**src/rtl/lpm_pipereg_pkg.sv**
```systemverilog
// Shared definitions for lpm_pipereg.
//   clog2    : ceiling log2, sizes the usedw occupancy counter
//   PARITY_W : width of the per-stage parity bit (LPM_PIPEREG_PARITY_EN builds)
package lpm_pipereg_pkg;

    localparam int unsigned PARITY_W = 1;

    // Ceiling log2; clog2(1) = 0.
    function automatic int unsigned clog2(input int unsigned value);
        int unsigned v;
        int unsigned r;
        v = value - 1;
        r = 0;
        while (v > 0) begin
            r++;
            v = v >> 1;
        end
        return r;
    endfunction

endpackage

```
**src/rtl/lpm_pipereg_stage.sv**
```systemverilog
// One register stage of lpm_pipereg: a data word plus its valid flag.
// Ports:
//   clock    rising-edge clock
//   aclr     async active-high clear: vld=0, dat=CLR_VAL
//   sclr     sync flush: vld=0, dat held
//   load     stage may take its source this edge (ready chain bit)
//   src_dat  word from the upstream stage (or the block input)
//   src_vld  valid flag from the upstream stage (or in_valid)
//   dat/vld  stage contents
module lpm_pipereg_stage #(
    parameter int unsigned    W       = 8,
    parameter logic [W-1:0]   CLR_VAL = '0
) (
    input  logic         clock,
    input  logic         aclr,
    input  logic         sclr,
    input  logic         load,
    input  logic [W-1:0] src_dat,
    input  logic         src_vld,
    output logic [W-1:0] dat,
    output logic         vld
);

    // The data word only moves when a valid word arrives, so a bubble passing
    // through leaves the previous contents in place (q holds when empty).
    always_ff @(posedge clock or posedge aclr) begin
        if (aclr) begin
            dat <= CLR_VAL;
            vld <= 1'b0;
        end else if (sclr) begin
            vld <= 1'b0;
        end else if (load) begin
            vld <= src_vld;
            if (src_vld) begin
                dat <= src_dat;
            end
        end
    end

endmodule

```
**src/rtl/lpm_pipereg.sv**
```systemverilog
// lpm_pipereg: clocked LPM pipeline register, lpm_depth stages of lpm_width
// bits with valid/ready flow control and bubble collapse.
// Optional macro LPM_PIPEREG_PARITY_EN adds a stored even-parity bit per stage
// and the perr output.
// Ports:
//   clock      rising-edge clock
//   aclr       async active-high clear (tie low when unused)
//   sclr       synchronous flush, drops all valid words (tie low when unused)
//   data       input word
//   in_valid   data is valid this cycle
//   in_ready   block accepts data this cycle (combinational)
//   q          output word, last-stage data
//   out_valid  q is valid
//   out_ready  consumer accepts q this cycle (tie high when unused)
//   usedw      number of valid stages (registered)
//   perr       parity mismatch on the output word (parity builds only)
module lpm_pipereg
    import lpm_pipereg_pkg::*;
#(
    parameter              lpm_type   = "lpm_pipereg",
    parameter int unsigned lpm_width  = 8,
    parameter int unsigned lpm_depth  = 3,
    parameter int          lpm_avalue = 0,
    parameter              lpm_hint   = "UNUSED"
) (
    input  logic                                 clock,
    input  logic                                 aclr,
    input  logic                                 sclr,
    input  logic [lpm_width-1:0]                 data,
    input  logic                                 in_valid,
    output logic                                 in_ready,
    output logic [lpm_width-1:0]                 q,
    output logic                                 out_valid,
    input  logic                                 out_ready,
`ifdef LPM_PIPEREG_PARITY_EN
    output logic                                 perr,
`endif
    output logic [clog2(lpm_depth+1)-1:0]        usedw
);

    localparam int unsigned DW      = lpm_width;
    localparam int unsigned USEDW_W = clog2(lpm_depth + 1);
    localparam int unsigned LAST    = lpm_depth - 1;
    localparam logic [DW-1:0] AVAL  = DW'(lpm_avalue);
`ifdef LPM_PIPEREG_PARITY_EN
    localparam int unsigned   ST_W   = DW + PARITY_W;
    localparam logic [ST_W-1:0] ST_CLR = {^AVAL, AVAL};
`else
    localparam int unsigned   ST_W   = DW;
    localparam logic [ST_W-1:0] ST_CLR = AVAL;
`endif

    // Elaboration-time sanity on the configuration and tag parameters.
    if (lpm_width < 1 || lpm_depth < 1 || $bits(lpm_type) == 0 || $bits(lpm_hint) == 0)
    begin : g_bad_param
        $error("lpm_pipereg: lpm_width and lpm_depth must be >= 1");
    end

    logic [ST_W-1:0]      st_dat [lpm_depth];
    logic [lpm_depth-1:0] st_vld;
    logic [lpm_depth-1:0] rdy;
    logic [ST_W-1:0]      s0_dat;
    logic                 accept;
    logic                 emit;

    // Word entering S0, with its parity bit when enabled.
`ifdef LPM_PIPEREG_PARITY_EN
    assign s0_dat = {^data, data};
`else
    assign s0_dat = data;
`endif

    // Ready chain from the output side: an empty stage always accepts, so
    // upstream words keep advancing into bubbles while the output stalls.
    always_comb begin
        logic chain;
        rdy   = '0;
        chain = out_ready;
        for (int unsigned i = lpm_depth; i > 0; i--) begin
            chain      = ~st_vld[i-1] | chain;
            rdy[i-1]   = chain;
        end
    end

    // Stage chain S0 (input side) .. S[LAST] (output side).
    for (genvar i = 0; i < int'(lpm_depth); i++) begin : g_stage
        logic [ST_W-1:0] src_dat;
        logic            src_vld;

        if (i == 0) begin : g_src_in
            assign src_dat = s0_dat;
            assign src_vld = in_valid;
        end else begin : g_src_prev
            assign src_dat = st_dat[i-1];
            assign src_vld = st_vld[i-1];
        end

        lpm_pipereg_stage #(
            .W       (ST_W),
            .CLR_VAL (ST_CLR)
        ) u_stage (
            .clock   (clock),
            .aclr    (aclr),
            .sclr    (sclr),
            .load    (rdy[i]),
            .src_dat (src_dat),
            .src_vld (src_vld),
            .dat     (st_dat[i]),
            .vld     (st_vld[i])
        );
    end

    assign in_ready  = rdy[0] & ~aclr;
    assign q         = st_dat[LAST][DW-1:0];
    assign out_valid = st_vld[LAST];
    assign accept    = in_valid & in_ready;
    assign emit      = out_valid & out_ready;

`ifdef LPM_PIPEREG_PARITY_EN
    // Recomputed parity of the output word against the bit stored at S0.
    assign perr = out_valid & ((^q) != st_dat[LAST][DW]);
`endif

    // Occupancy counter; a simultaneous accept and emit leaves it unchanged.
    always_ff @(posedge clock or posedge aclr) begin
        if (aclr) begin
            usedw <= '0;
        end else if (sclr) begin
            usedw <= '0;
        end else if (accept && !emit) begin
            usedw <= usedw + USEDW_W'(1);
        end else if (emit && !accept) begin
            usedw <= usedw - USEDW_W'(1);
        end
    end

endmodule
```
**config.mk**
```make
export PLATFORM = asap7
export DESIGN_NAME = lpm_pipereg
export DESIGN_NICKNAME = d
export VERILOG_FILES = /design/src/rtl/lpm_pipereg_pkg.sv /design/src/rtl/lpm_pipereg_stage.sv /design/src/rtl/lpm_pipereg.sv
export SDC_FILE = /design/constraint.sdc
export NUM_CORES = 1
export LEC_CHECK = 0
export ABC_AREA = 1
export BUFFER_PORTS_ARGS = -buffer_cell BUFx2_ASAP7_75t_R
export CELL_PAD_IN_SITES_DETAIL_PLACEMENT = 1
export CELL_PAD_IN_SITES_GLOBAL_PLACEMENT = 2
export CORE_AREA = 2.5 2.5 9.7 9.9
export CORNER = TC
export DETAILED_ROUTE_END_ITERATION = 16
export DIE_AREA = 0 0 12.2 12.4
export GPL_ROUTABILITY_DRIVEN = 0
export PLACE_DENSITY_LB_ADDON = 0.1
export SYNTH_ARGS = -nofsm -noshare
export SYNTH_HDL_FRONTEND = slang
export SYNTH_SLANG_ARGS = --single-unit
export TNS_END_PERCENT = 5
```
**constraint.sdc**
```tcl
# times in ps, capacitances in fF
create_clock -name clock -period 550 [get_ports clock]
set_input_delay 27.5 -clock clock [delete_from_list [all_inputs] [get_ports clock]]
set_output_delay 27.5 -clock clock [all_outputs]
set_load 5 [all_outputs]
```
======== Word-level counts from Yosys, hierarchy flattened ========
Cells that the tools add are included.
word-level totals
  bits of input ports ..................... 13
  bits in registers ....................... 29
  word-level logic and storage cells ...... 40
cells by class
  reductions and logical operators ........ 11
  add/sub/neg operators ................... 2
  bitwise operators ....................... 11
  muxes and demuxes ....................... 9
operators by type and width
  kind                                              count
  AND reduction 3 bit                               3
  2-to-1 mux 1 bit                                  6
  2-to-1 mux 2 bit                                  3
  nonzero test 2 bit                                3
  inverter 1 bit                                    5
  AND 1 bit                                         3
  OR 1 bit                                          3
  nonzero test 3 bit                                1
  adder 2 x 1 -> 2 bit, second input constant       1
  logical AND 1 bit                                 2
  zero test 1 bit                                   2
  subtractor 2 x 1 -> 2 bit, second input constant  1

======== Depth between registers and ports, before layout ========
Gate-level depths: netlist of the first run.
  word-level depth ........................ 11
  depth in mapped cells ................... 7
  gate-level depth less buffers ........... 7

======== Cells and area by module ========
A second synthesis of the first run with hierarchy kept.
second synthesis, totals
  cell total of the unflattened synthesis .. 186
  area, all modules ....................... 24.655 sq um
by module, submodules not included
  module             cells each  sequential area each (sq um)  times used  area each (sq um)
  lpm_pipereg_stage  50          3.412                         3           6.911
  lpm_pipereg        36          0.758                         1           3.922

======== Worst setup path after synthesis of the first run ========
OpenSTA, ideal clock, no wires.
  path kind ............................... register to register
  from .................................... register g_stage[2].u_stage.vld
  to ...................................... register usedw[1]
  arrival ................................. 216.1 ps
  buffers on the path ..................... 0
  setup slack ............................. 308.7 ps
  stages on the path, launching flop included .. 7
  clock period less this slack ............ 241.3 ps
  required time ........................... 524.8 ps
  setup time .............................. 25.2 ps
  cells stage by stage .................... DFFASRHQNx1 > INVx3 > AND2x2 > INVx2 > NAND3x2 > XOR2x2 > OAI21x1
between the ends
  longest elaborated chain between the ends .. 9
ends and longest elaborated chain
  element                                                 RTL line                                text
  from (decl)                                             lpm_pipereg_stage.sv:21                 output logic vld
  from (signal assigned)                                  lpm_pipereg_stage.sv:33                 vld <= src_vld;
  inverter 1 bit                                          lpm_pipereg.sv:80                       chain = ~st_vld[i-1] | chain;
  OR 1 bit (3 in series)                                  lpm_pipereg.sv:80
  AND 1 bit                                               lpm_pipereg.sv:113                      assign in_ready = rdy[0] & ~aclr;
  AND 1 bit                                               lpm_pipereg.sv:116                      assign accept = in_valid & in_ready;
  logical AND 1 bit or zero test 1 bit (tied branches)    lpm_pipereg.sv:130, lpm_pipereg.sv:132
  2-to-1 mux 2 bit or logical AND 1 bit (tied branches)   lpm_pipereg.sv:130, lpm_pipereg.sv:132
  2-to-1 mux 2 bit or nonzero test 3 bit (tied branches)  -
  to (signal assigned)                                    lpm_pipereg.sv:131                      usedw <= usedw + USEDW_W'(1);
  to (signal assigned)                                    lpm_pipereg.sv:133                      usedw <= usedw - USEDW_W'(1);
  to (decl)                                               lpm_pipereg.sv:38                       output logic [clog2(lpm_depth+1)-1:0] usedw
Parallel ways exist; a longest one is shown, timed or not.
A chain may end at the register's enable or synchronous reset.

======== Final worst setup path of the first run ========
  from .................................... register g_stage[2].u_stage.vld
  to ...................................... register g_stage[0].u_stage.dat[5]
between the ends
  longest elaborated chain between the ends .. 5
ends and longest elaborated chain
  element                        RTL line                 text
  inverter 1 bit                 lpm_pipereg.sv:80
  OR 1 bit (3 in series)         lpm_pipereg.sv:80
  AND reduction 3 bit (no line)  -
  to (signal assigned)           lpm_pipereg_stage.sv:35  dat <= src_dat;
  to (decl)                      lpm_pipereg_stage.sv:20  output logic [W-1:0] dat,
Every way passes these cells.

==> parameters.txt, run 1 <==
Parameter                              Value

Final layout
  Area added between synthesis and finish ... 20.9%
  Area taken by flip-flops and latches ... 11.0 sq um
  Final-stage net count ... 200
  Filler cell count in the final layout ... roughly 350
  Fraction of final layout cells sized beyond drive strength 1 ... 28.2%
  Utilization of the core after routing ... 49.5%
  Most frequent cells in the layout ... BUFx2, DFFASRHQNx1, TIEHIx1
  Antenna diodes ... 0
  Area of the multi-input gates ... ~7.3 sq um
  Number of non-filler instances in the completed layout ... between 200 and 250

Floorplanning
  Total Die Area ... approximately 150 sq um
  Height of the chip ... 12.4 um
  Ports placed on the boundary ... 25
  Core Rows ... 26
  Area inside the core boundary ... about 50 sq um
  DIE WIDTH ... between 10 and 15 um
  Initial standard-cell utilization of the core ... 40.9%

Logic synthesis
  Sequential area share after synthesis ... a little over half
  Async set or reset register ratio after synthesis ... 100%
  Synthesized flop and latch total ... 29
  Library cells used by synthesis ... 24
  Number of instances in the synthesized netlist ... 134
  Area of the mapped netlist ... roughly 20 sq um
  Primary flip-flop cell chosen by synthesis mapping ... DFFASRHQNx1
  Post-synthesis area per instance ... approximately 0.15 sq um
  Synthesis warning total ... 1

Clock network
  Clock tree sinks ... 29
  Number of H-tree levels ... 2
  Maximum buffer depth of the clock tree ... 2
  Number of buffers created by CTS ... 5
  Number of buffers added for setup after CTS ... 0
  Hold bufs inserted after CTS ... 0
  Clock-pin slew reported for the worst setup and hold paths after clock tree synthesis ... roughly 29 ps
  TritonCTS clock tree ... done
  Insertion delay of the later-clocked pin in the worst-skew pair ... ~50 ps
  Post-cts gate resize count ... 0
  Clock tree root driver cell ... BUFx2

Place
  Placed instance count ... ~230
  Placed wire-length estimate after detailed placement ... about 280 um
  Count of input and output buffers ... 24

Detailed routing
  Total length of routed wires ... ~350 um
  Total vias in the final route ... ~1200
  Number of vias per cell after detailed routing ... 4.94
  Average wire length per cell after detail routing ... roughly 1.4 um
  Pre-antenna DRT Iters ... 2
  Starting DRT DRC Count ... 27
  ANT nets after route ... 0
  DR DRC count ... 0

Worst hold path
  Tightest Hold Check Type ... input pin to flop

Setup path
  Master of the slowest instance on the critical path ... DFFASRHQNx1
  CP endpoint kind ... flop
  Worst EP required ... 584 ps
  Cell class contributing the biggest share of worst-path delay ... flip-flops
  Delay of the slowest cell on the worst path ... ~91 ps
  Kind of critical path ... flop to flop
  Arr. time, crit path ... roughly 310 ps
  Buffering stage count on the worst path with inverters included ... 1
  Critical Path Fanout Max ... 11
  Cells traversed along the worst timing path ... NOR3x2 -> AOI21x1 -> AND2x2 -> INVx1 -> AO21x1
  Category of the worst setup path launch point ... flop

STA
  Relative max-transition margin ... a little over half
  Achievable clock frequency ... between 3000 and 4000 MHz
  Period utilisation layout ... 49.6%
  Final critical delay including setup and external delays ... roughly 270 ps
  Setup TNS ... 0 ps
  Clock tree skew after final layout ... around 3.5 ps
  Total count of max-transition violations in the final report ... 0
  Worst Hold Margin ... 5.24 ps
  Number of setup violations in the final report ... 0
  Final Hold Violating Endpoints ... 0
  RSZ-0062 raised after global routing ... false
  Measured slew at the worst slew-check pin ... approximately 140 ps

Outcome
  Run status ... completed

Global route
  Maximum number of pins on one net before global-route repair ... 32
  Total GRT Usage ... roughly 3%
  First-pass GRT wire length ... around 600 um
  Overall overflow remaining after global route ... 0
  Number of global-route vias before repair ... ~1200

Job
  Number of max-cap violations ... 0

Power and ir drop
  Leak Pwr ... 14.4 nW
  Sum of internal, switching and leakage power ... around 0.17 mW
  VDD IR max ... 0.913 mV
  Ratio of total power to cell area ... about 6800 nW/um^2
[where the power goes]
part           internal, mW  total [mW]  leakage, nW  switching [mW]
registers            0.0672      0.0745         5.00         0.00729
clock network        0.0183      0.0409        0.801          0.0226
logic                0.0224      0.0524         8.61          0.0299
[worst paths after layout]
kind,cells past startpoint,to,slack (ps),startpoint
setup / recovery,5,g_stage[0].u_stage.dat[5]$_DFFE_PP0P_,277,g_stage[2].u_stage.vld$_DFFE_PP0P_
hold / removal,3,g_stage[0].u_stage.dat[3]$_DFFE_PP0P_,5,data[3]
setup reg to reg,5,g_stage[0].u_stage.dat[5]$_DFFE_PP0P_,277,g_stage[2].u_stage.vld$_DFFE_PP0P_
hold reg to reg,2,g_stage[1].u_stage.dat[6]$_DFFE_PP0P_,66,g_stage[0].u_stage.dat[6]$_DFFE_PP0P_
max in group asynchronous,2,g_stage[2].u_stage.dat[4]$_DFFE_PP0P_,507,aclr
min in group asynchronous,2,g_stage[2].u_stage.vld$_DFFE_PP0P_,7,aclr
[registers in the layout (all words and copies together) (netlist names)]
signal / flops
g_stage.u_stage.dat: 24
g_stage.u_stage.vld: 3
usedw: 2
[layer usage]
layer	vias up	track usage (%)	wire, um
M1	490	-	-
M2	646	6.00	135
M3	39	5.40	151
M4	11	2.88	49
M5	0	1.03	10
M6	0	0	0
M7	-	0	0
[kinds of logic (layout without fill, tap and decap cells)]
family,after synthesis,after routing,synth area share (%)
simple gates,35,35,17.9
compound gates,34,34,16.2
buf+inv,33,59,10.5
flops,29,29,53.7
xor+xnor,2,2,1.57
other cells,1,29,0.214
[synthesized netlist by cell type (all sizes together), types with 2 or more instances]
cell | number | area share [%]
NAND3 | 2 | 2.2
OR3 | 2 | 0.85
INV | 27 | 6.0
OA21 | 9 | 4.5
NOR2 | 9 | 4.1
AO21 | 18 | 7.7
AOI21 | 5 | 2.8
DFFASRHQN | 29 | 54
AND3 | 9 | 3.8
BUF | 6 | 4.5
AND2 | 3 | 1.3
NAND2 | 9 | 4.1
OAI21 | 2 | 1.1
[layout make-up]
| cell class | count | area share (%) |
|---|---|---|
| clock inverter | 2 | 0.589 |
| tap | 52 | 6.12 |
| multi-input combinational | 71 | 29.4 |
| clock buffer | 6 | 2.30 |
| inverter | 27 | 5.00 |
| tie | 29 | 5.12 |
| sequential | 29 | 44.4 |
| timing repair buffer | 24 | 7.06 |
[tightest hold or removal path, cell delays in order]
cell,delay [ps]
BUFx2,15
AND3x1,15
AO21x1,17
[per-stage QoR]
stage | setup WS, ps | cell area (sq um)
after floorplan | 309 | 21.7
after CTS | 277 | 24.8
after detailed placement | 277 | 24.1
after global placement | 284 | 24.1
after global routing | 263 | 24.8
final | 277 | 24.8
(Power assumes the default switching activity.)
==> run 2, diff against run 1 <==
- ABC_AREA: 1 -> 0
- CORE_AREA: 2.5 2.5 9.7 9.9 -> 2.5 2.5 10.3 10.5
- DIE_AREA: 0 0 12.2 12.4 -> 0 0 12.8 13
- clock period: 550 -> 236 ps (I/O delays scaled with it)
==> run 2 against run 1 <==
Worst setup slack got worse by 270 ps. Critical path type is now flop to output port. Critical path depth decreased by 2. Synthesized cell count decreased by 6.0%. Clock power increased by 110%. Die area increased by 10%. Combinational power increased by 80%. Cell count increased by 13%. Worst hold slack improved by 0.79 ps.
==> parameters.txt, run 2 <==
Parameter                              Value

Outcome
  Run status ... completed

Final layout
  Area added between synthesis and finish ... 38.1%
  Summed area of non-filler cells in the final layout ... 27.3 sq um (+10%)
  Most common cell after layout, fill and taps aside ... BUFx2
  Utilization of the core after routing ... 46.8% (-2.8 points)
  Antenna diodes ... 0 (unchanged)
  Final-stage net count ... 227 (+14%)
  Most frequent cells in the layout ... BUFx2, DFFASRHQNx1, TIEHIx1
  Largest register by flop count ... g_stage.u_stage.dat
  Fraction of final layout cells sized beyond drive strength 1 ... 38.3% (+10 points)
  Area of the multi-input gates ... 7.74 sq um (+6.2%)
  Max reg flops ... 24 (unchanged)
  Filler cell count in the final layout ... 404 (+16%)
  Largest registers ... g_stage.u_stage.dat (24), g_stage.u_stage.vld (3), usedw (2)
  Area taken by flip-flops and latches ... 11.0 sq um (unchanged)

STA
  Number of setup violations in the final report ... 0 (unchanged)
  Achievable clock frequency ... 4300 MHz
  Final Hold Violating Endpoints ... 0 (unchanged)
  Worst setup margin ... 3.38 ps (-274 ps)
  RSZ-0062 raised after global routing ... true
  Relative max-transition margin ... 75.1% (+20 points)
  Total count of max-transition violations in the final report ... 0 (unchanged)
  Clock tree skew after final layout ... 3.57 ps (+0.113 ps)
  Measured slew at the worst slew-check pin ... 79.7 ps (-64.5 ps)
  Final critical delay including setup and external delays ... around 230 ps
  Worst Hold Margin ... 6.03 ps (+0.791 ps)
  Setup TNS ... 0 ps (unchanged)
  Period utilisation layout ... 98.6%

Setup path
  Critical Path Fanout Max ... 4 (-7)
  Worst EP required ... 224 ps (-359 ps)
  Cells traversed along the worst timing path ... OR4x2 -> AND2x2 -> BUFx3
  Category of the worst setup path launch point ... flop
  CP endpoint kind ... output port
  Master of the slowest instance on the critical path ... DFFASRHQNx1
  Delay of the slowest cell on the worst path ... 64 ps (-27 ps)
  Kind of critical path ... flop to output port
  Arr. time, crit path ... 221 ps (-86 ps)

Power and ir drop
  Switching share of power ... 32.7% (-3.0 points)
  Ratio of total power to cell area ... 13000 nW/um^2 (+93%)
  Switching component of the power ... 0.116 mW (+95%)
  Sequential cell fraction of total power ... 49.7% (+5.3 points)
  Combinational group share of total power ... 26.5% (-4.7 points)
  VDD IR max ... 2.51 mV (+180%)
  Leak Pwr ... 19.0 nW (+32%)
  Internal power of the cells ... 0.239 mW (+120%)
  Clock group share of total power ... 23.8% (-0.6 points)

Logic synthesis
  Number of instances in the synthesized netlist ... 126 (-6.0%)
  Post-synthesis area per instance ... 0.157 sq um (+2.6%)
  Sequential area share after synthesis ... 55.6% (+1.9 points)
  Synthesized flop and latch total ... 29 (unchanged)
  Library cells used by synthesis ... 19 (-21%)
  Leading cell types by count after synthesis ... DFFASRHQNx1, AOI21x1, AND3x1, INVx1, NAND2x1
  Synthesis warning total ... 1 (unchanged)
  Primary flip-flop cell chosen by synthesis mapping ... DFFASRHQNx1
  Area of the mapped netlist ... 19.8 sq um (-3.5%)
  Most repeated cell in the gate-level netlist after synthesis ... DFFASRHQNx1
  Async set or reset register ratio after synthesis ... 100% (unchanged)
  Largest cells by area after synthesis ... DFFASRHQNx1, AOI21x1, AND3x1, NAND2x1, OA21x2
  Area fraction of the dominant cell type after synthesis ... 55.6% (+1.9 points)
  Cell taking the most area after synthesis ... DFFASRHQNx1

Floorplanning
  Height of the chip ... 13 um (+4.8%)
  Core Rows ... 28 (+7.7%)
  Initial standard-cell utilization of the core ... 33.9% (-7.1 points)
  Total Die Area ... 166 sq um (+10%)
  Ports placed on the boundary ... 25 (unchanged)
  Area inside the core boundary ... 58.4 sq um (+17%)
  DIE WIDTH ... 12.8 um (+4.9%)

Clock network
  Clock tree root driver cell ... BUFx2
  Clock-pin slew reported for the worst setup and hold paths after clock tree synthesis ... 26 ps (-3 ps)
  Clock tree sinks ... 29 (unchanged)
  TritonCTS clock tree ... done
  Maximum buffer depth of the clock tree ... 2 (unchanged)
  Number of buffers created by CTS ... 5 (unchanged)
  Insertion delay of the later-clocked pin in the worst-skew pair ... 48 ps (-2 ps)
  Number of H-tree levels ... 2 (unchanged)

Detailed routing
  Total length of routed wires ... 395 um (+14%)
  Pre-antenna DRT Iters ... 3 (+1)
  Number of vias per cell after detailed routing ... 5.24 (+6.0%)
  ANT nets after route ... 0 (unchanged)
  Average wire length per cell after detail routing ... 1.46 um (+1.5%)
  Starting DRT DRC Count ... 55 (+100%)
  DR DRC count ... 0 (unchanged)
  Total vias in the final route ... 1414 (+19%)

Job
  Number of max-cap violations ... 0 (unchanged)

Global route
  Overall overflow remaining after global route ... 0 (unchanged)
  Number of global-route vias before repair ... 1416 (+13%)
  Total GRT Usage ... 3.16% (+0.074 points)
  First-pass GRT wire length ... 675 um (+13%)
  Maximum number of pins on one net before global-route repair ... 19 (-41%)

Place
  Post-placement cell area ... 25.0 sq um (+3.8%)
  Count of input and output buffers ... 24 (unchanged)
  Worst slack, placed ... 13.4 ps (-264 ps)
  Placed wire-length estimate after detailed placement ... 322 um (+16%)

Worst hold path
  Tightest Hold Check Type ... input pin to flop
[run 2: worst paths after layout]
kind,endpoint,start,cells after the start,slack [ps]
setup / recovery,in_ready,g_stage[2].u_stage.vld$_DFFE_PP0P_,3,3
hold / removal,g_stage[0].u_stage.vld$_DFFE_PP0P_,in_valid,4,6
setup reg to reg,g_stage[0].u_stage.dat[6]$_DFFE_PP0P_,g_stage[2].u_stage.vld$_DFFE_PP0P_,3,7
hold reg to reg,g_stage[1].u_stage.dat[6]$_DFFE_PP0P_,g_stage[1].u_stage.dat[6]$_DFFE_PP0P_,1,56
max in group asynchronous,g_stage[1].u_stage.dat[1]$_DFFE_PP0P_,aclr,5,190
min in group asynchronous,usedw[1]$_DFFE_PP0P_,aclr,5,18
[run 2: cells by family (layout without fill, tap and decap cells)]
group	count (synthesis)	in the layout	share of synthesized area, %
compound gates	33	33	18.4
flops	29	29	55.6
other cells	1	29	0.221
simple gates	43	43	20.6
buf+inv	20	80	5.09
[run 2: power by group through the flow]
| stage | sequential (mW) | combinational (mW) | clock [mW] |
|---|---|---|---|
| 5_1_grt | 0.179 | 0.101 | 0.0925 |
| 3_3_place_gp | 0.181 | 0.0880 | 0 |
| 3_5_place_dp | 0.181 | 0.0894 | 0 |
| 6_report | 0.177 | 0.0942 | 0.0846 |
| 2_1_floorplan | 0.179 | 0.0648 | 0 |
| 4_1_cts | 0.177 | 0.0959 | 0.0877 |
[run 2: area by class of cell]
cell class              count  share of cell area [%]
well taps                  56                    5.98
inverters                  16                    2.62
flip-flops and latches     29                    40.3
clock buffers               7                    2.24
multi-input cells          76                    28.4
repair buffers             57                    15.9
tie cells                  29                    4.65
[run 2: what timing repair did]
item,4_1_cts,5_1_grt
gates resized for setup,1,1
hold endpoints to repair,40,0
cloned,0,0
hold buffers,22,0
setup buffers,1,0
setup endpoints to repair,1,14
pin swaps,1,2
[run 2: critical path: cells and delay by family (launching register included)]
kind                   cells  cell delay [ps]
buffers and inverters      1               23
AND/OR/NAND/NOR            2               85
flip-flops                 1               64
[run 2: through the flow]
stage | cells | total power, mW
final | 270 | 0.356
after global routing | 270 | 0.372
after CTS | 270 | 0.361
after detailed placement | 240 | 0.271
after global placement | 240 | 0.269
after floorplan | 154 | 0.244
[run 2: routing by layer]
metal	wire length (um)	GRT usage (%)	up-vias
M2	161	6.91	788
M7	0	0	-
M5	19	1.23	0
M6	0	0	0
M3	183	5.73	44
M1	-	-	566
M4	31	1.62	16
==> run 3, diff against run 2 <==
- BUFFER_PORTS_ARGS: -buffer_cell BUFx2_ASAP7_75t_R -> default
- CAP_MARGIN: default -> 5
- CORE_AREA: 2.5 2.5 10.3 10.5 -> 2.5 2.5 9.3 9.5
- DIE_AREA: 0 0 12.8 13 -> 0 0 11.8 12
- DONT_BUFFER_PORTS: default -> 1
- clock period: 236 -> 270 ps (I/O delays scaled with it)
==> run 3 against run 2 <==
Critical endpoint is now g_stage[0].u_stage.dat[5]$_DFFE_PP0P_. First-iteration DRC count decreased by 53%. Sequential share of layout area increased by 2.8 points. Die area decreased by 15%. Register-to-register slack about the same. Clock power decreased by 11%. Utilization increased by 9.2 points. Routed wire length increased by 5.1%. Flip-flop and latch count unchanged. Combinational power decreased by 24%. Design area decreased by 6.6%. Count of clock-buffer cells in the layout unchanged. Worst hold slack got worse by 3.6 ps.
==> parameters.txt, run 3 (synthesized netlist as in run 2, its figures left out) <==
Parameter                              Value

Power and ir drop
  Ratio of total power to cell area ... 11800 nW/um^2 (-9.1%)
  Leak Pwr ... 16.5 nW (-13%)
  VDD IR max ... 2.26 mV (-10%)

Final layout
  Largest register by flop count ... g_stage.u_stage.dat
  Area added between synthesis and finish ... 29.0%
  Largest registers ... g_stage.u_stage.dat (24), g_stage.u_stage.vld (3), usedw (2)
  Fraction of final layout cells sized beyond drive strength 1 ... 30.9% (-7.4 points)
  Most common cell after layout, fill and taps aside ... BUFx2
  Max reg flops ... 24 (unchanged)
  Final-stage net count ... 207 (-8.8%)
  Antenna diodes ... 0 (unchanged)
  Most frequent cells in the layout ... BUFx2, DFFASRHQNx1, TIEHIx1
  Filler cell count in the final layout ... 341 (-16%)
  Summed area of non-filler cells in the final layout ... 25.5 sq um (-6.6%)

Clock network
  Post-cts gate resize count ... 0 (-1)
  Maximum buffer depth of the clock tree ... 2 (unchanged)
  Number of H-tree levels ... 2 (unchanged)
  Clock-pin slew reported for the worst setup and hold paths after clock tree synthesis ... 25 ps (about the same)
  Number of buffers created by CTS ... 5 (unchanged)
  TritonCTS clock tree ... done
  Clock tree root driver cell ... BUFx2
  Number of buffers added for setup after CTS ... 0 (-1)
  Insertion delay of the later-clocked pin in the worst-skew pair ... 49 ps (about the same)
  Clock tree sinks ... 29 (unchanged)

STA
  Setup TNS ... 0 ps (unchanged)
  Final critical delay including setup and external delays ... between 200 and 300 ps
  Measured slew at the worst slew-check pin ... 88.8 ps (+9.12 ps)
  Total count of max-transition violations in the final report ... 0 (unchanged)
  RSZ-0062 raised after global routing ... false
  Period utilisation layout ... between 90 and 100%
  Achievable clock frequency ... 3810 MHz
  Final Hold Violating Endpoints ... 0 (unchanged)
  Relative max-transition margin ... 72.2% (-2.9 points)
  Number of setup violations in the final report ... 0 (unchanged)
  Clock tree skew after final layout ... 4.00 ps (+0.430 ps)

Floorplanning
  Initial standard-cell utilization of the core ... 43.4% (+9.5 points)
  Total Die Area ... 142 sq um (-15%)
  Height of the chip ... 12 um (-7.7%)
  Area inside the core boundary ... 45.6 sq um (-22%)
  DIE WIDTH ... 11.8 um (-7.8%)
  Core Rows ... 25 (-11%)
  Ports placed on the boundary ... 25 (unchanged)

Detailed routing
  Starting DRT DRC Count ... 26 (-53%)
  Pre-antenna DRT Iters ... 3 (unchanged)
  DR DRC count ... 0 (unchanged)
  ANT nets after route ... 0 (unchanged)
  Number of vias per cell after detailed routing ... 5.40 (+3.1%)
  Total vias in the final route ... 1317 (-6.9%)
  Average wire length per cell after detail routing ... 1.70 um (+16%)
  Total length of routed wires ... 415 um (+5.1%)

Global route
  Overall overflow remaining after global route ... 0 (unchanged)
  Maximum number of pins on one net before global-route repair ... 27 (+8)
  First-pass GRT wire length ... 682 um (+1.0%)
  Number of global-route vias before repair ... 1298 (-8.3%)
  Total GRT Usage ... 3.71% (+0.55 points)

Setup path
  Worst EP required ... 303 ps (+79 ps)
  Count of cells along the worst register-to-register path ... 4 (+1)
  Arr. time, crit path ... 296 ps (+75 ps)
  Destination of the worst register-to-register timing path ... g_stage[0].u_stage.dat[5]$_DFFE_PP0P_
  Setup slack, reg-to-reg ... 7 ps (about the same)
  Start of the worst register-to-register path ... g_stage[1].u_stage.vld$_DFFE_PP0P_
  Category of the worst setup path launch point ... flop
  Kind of critical path ... flop to flop
  CP endpoint kind ... flop
  Critical Path Fanout Max ... 16 (+12)

Worst hold path
  Tightest Hold Check Type ... input pin to flop
  Hold Startpoint ... data[2]
  Hold Crit Endpoint ... g_stage[0].u_stage.dat[2]$_DFFE_PP0P_
  Hold Path Stages ... 3 (-1)

Place
  Count of input and output buffers ... 0 (-100%)
  Post-placement cell area ... 22.4 sq um (-10%)
  Placed wire-length estimate after detailed placement ... 293 um (-9.2%)

Job
  Number of max-cap violations ... 0 (unchanged)

Outcome
  Run status ... completed
==> run 3: cell type report <==
class / count / area [sq um] / area share (%)
Clock buffer: 7 / 0.612 / 2.40
Inverter: 16 / 0.700 / 2.74
Multi-Input combinational cell: 76 / 7.73 / 30.3
Sequential cell: 29 / 11.0 / 43.1
Tap cell: 50 / 1.46 / 5.72
Tie cell: 29 / 1.27 / 4.97
Timing Repair Buffer: 37 / 2.74 / 10.7
==> run 3: metrics by stage <==
stage | worst slack [ps] | util, % | instances | total power [mW] | hold WS [ps]
global route | 1.54 | 56.0 | 244 | 0.312 | 0.434
detailed placement | 31.8 | 49.2 | 203 | 0.220 | 9.48
floorplan | 20.6 | - | 154 | 0.213 | 18.2
global placement | 37.2 | 49.2 | 203 | 0.218 | 8.78
finish | 7.27 | 56.0 | 244 | 0.302 | 2.45
CTS | 11.0 | 56.0 | 244 | 0.304 | 0.553
==> run 3: worst max-delay path by stage <==
stage | startpoint | to | slack, ps | cells after the start
5_1_grt | g_stage[1].u_stage.vld$_DFFE_PP0P_ | g_stage[0].u_stage.dat[5]$_DFFE_PP0P_ | 2 | 4
3_3_place_gp | g_stage[1].u_stage.vld$_DFFE_PP0P_ | g_stage[0].u_stage.dat[1]$_DFFE_PP0P_ | 37 | 3
3_5_place_dp | g_stage[1].u_stage.vld$_DFFE_PP0P_ | g_stage[0].u_stage.dat[1]$_DFFE_PP0P_ | 32 | 3
6_report | g_stage[1].u_stage.vld$_DFFE_PP0P_ | g_stage[0].u_stage.dat[5]$_DFFE_PP0P_ | 7 | 4
4_1_cts | g_stage[1].u_stage.vld$_DFFE_PP0P_ | g_stage[0].u_stage.dat[1]$_DFFE_PP0P_ | 11 | 4
2_1_floorplan | aclr | usedw[1]$_DFFE_PP0P_ | 21 | 4
==> run 3: worst max-delay path, stage by stage (launching register included) <==
cell         delay (ps)
DFFASRHQNx1          78
OR4x2                62
NAND3x2              51
OA21x2               36
BUFx2                18
==> run 3: what timing repair did <==
action	in CTS	in global routing
endpoints found under the hold margin	16	0
hold buffers	34	0
setup endpoints to repair	0	0
==> run 3: power breakdown <==
part	internal [mW]	switching [mW]
combinational	0.0281	0.0438
sequential	0.139	0.0163
clock	0.0348	0.0403
total	0.202	0.100
==> run 3: routing by layer <==
| metal | wire length [um] | share of wire [%] | vias up | track usage (%) |
|---|---|---|---|---|
| M2 | 158 | 38 | 715 | 7.83 |
| M5 | 10 | 2.4 | 0 | 1.09 |
| M7 | 0 | 0 | - | 0 |
| M6 | 0 | 0 | 0 | 0 |
| M1 | - | - | 526 | - |
| M3 | 192 | 46 | 60 | 6.75 |
| M4 | 54 | 13 | 16 | 2.62 |
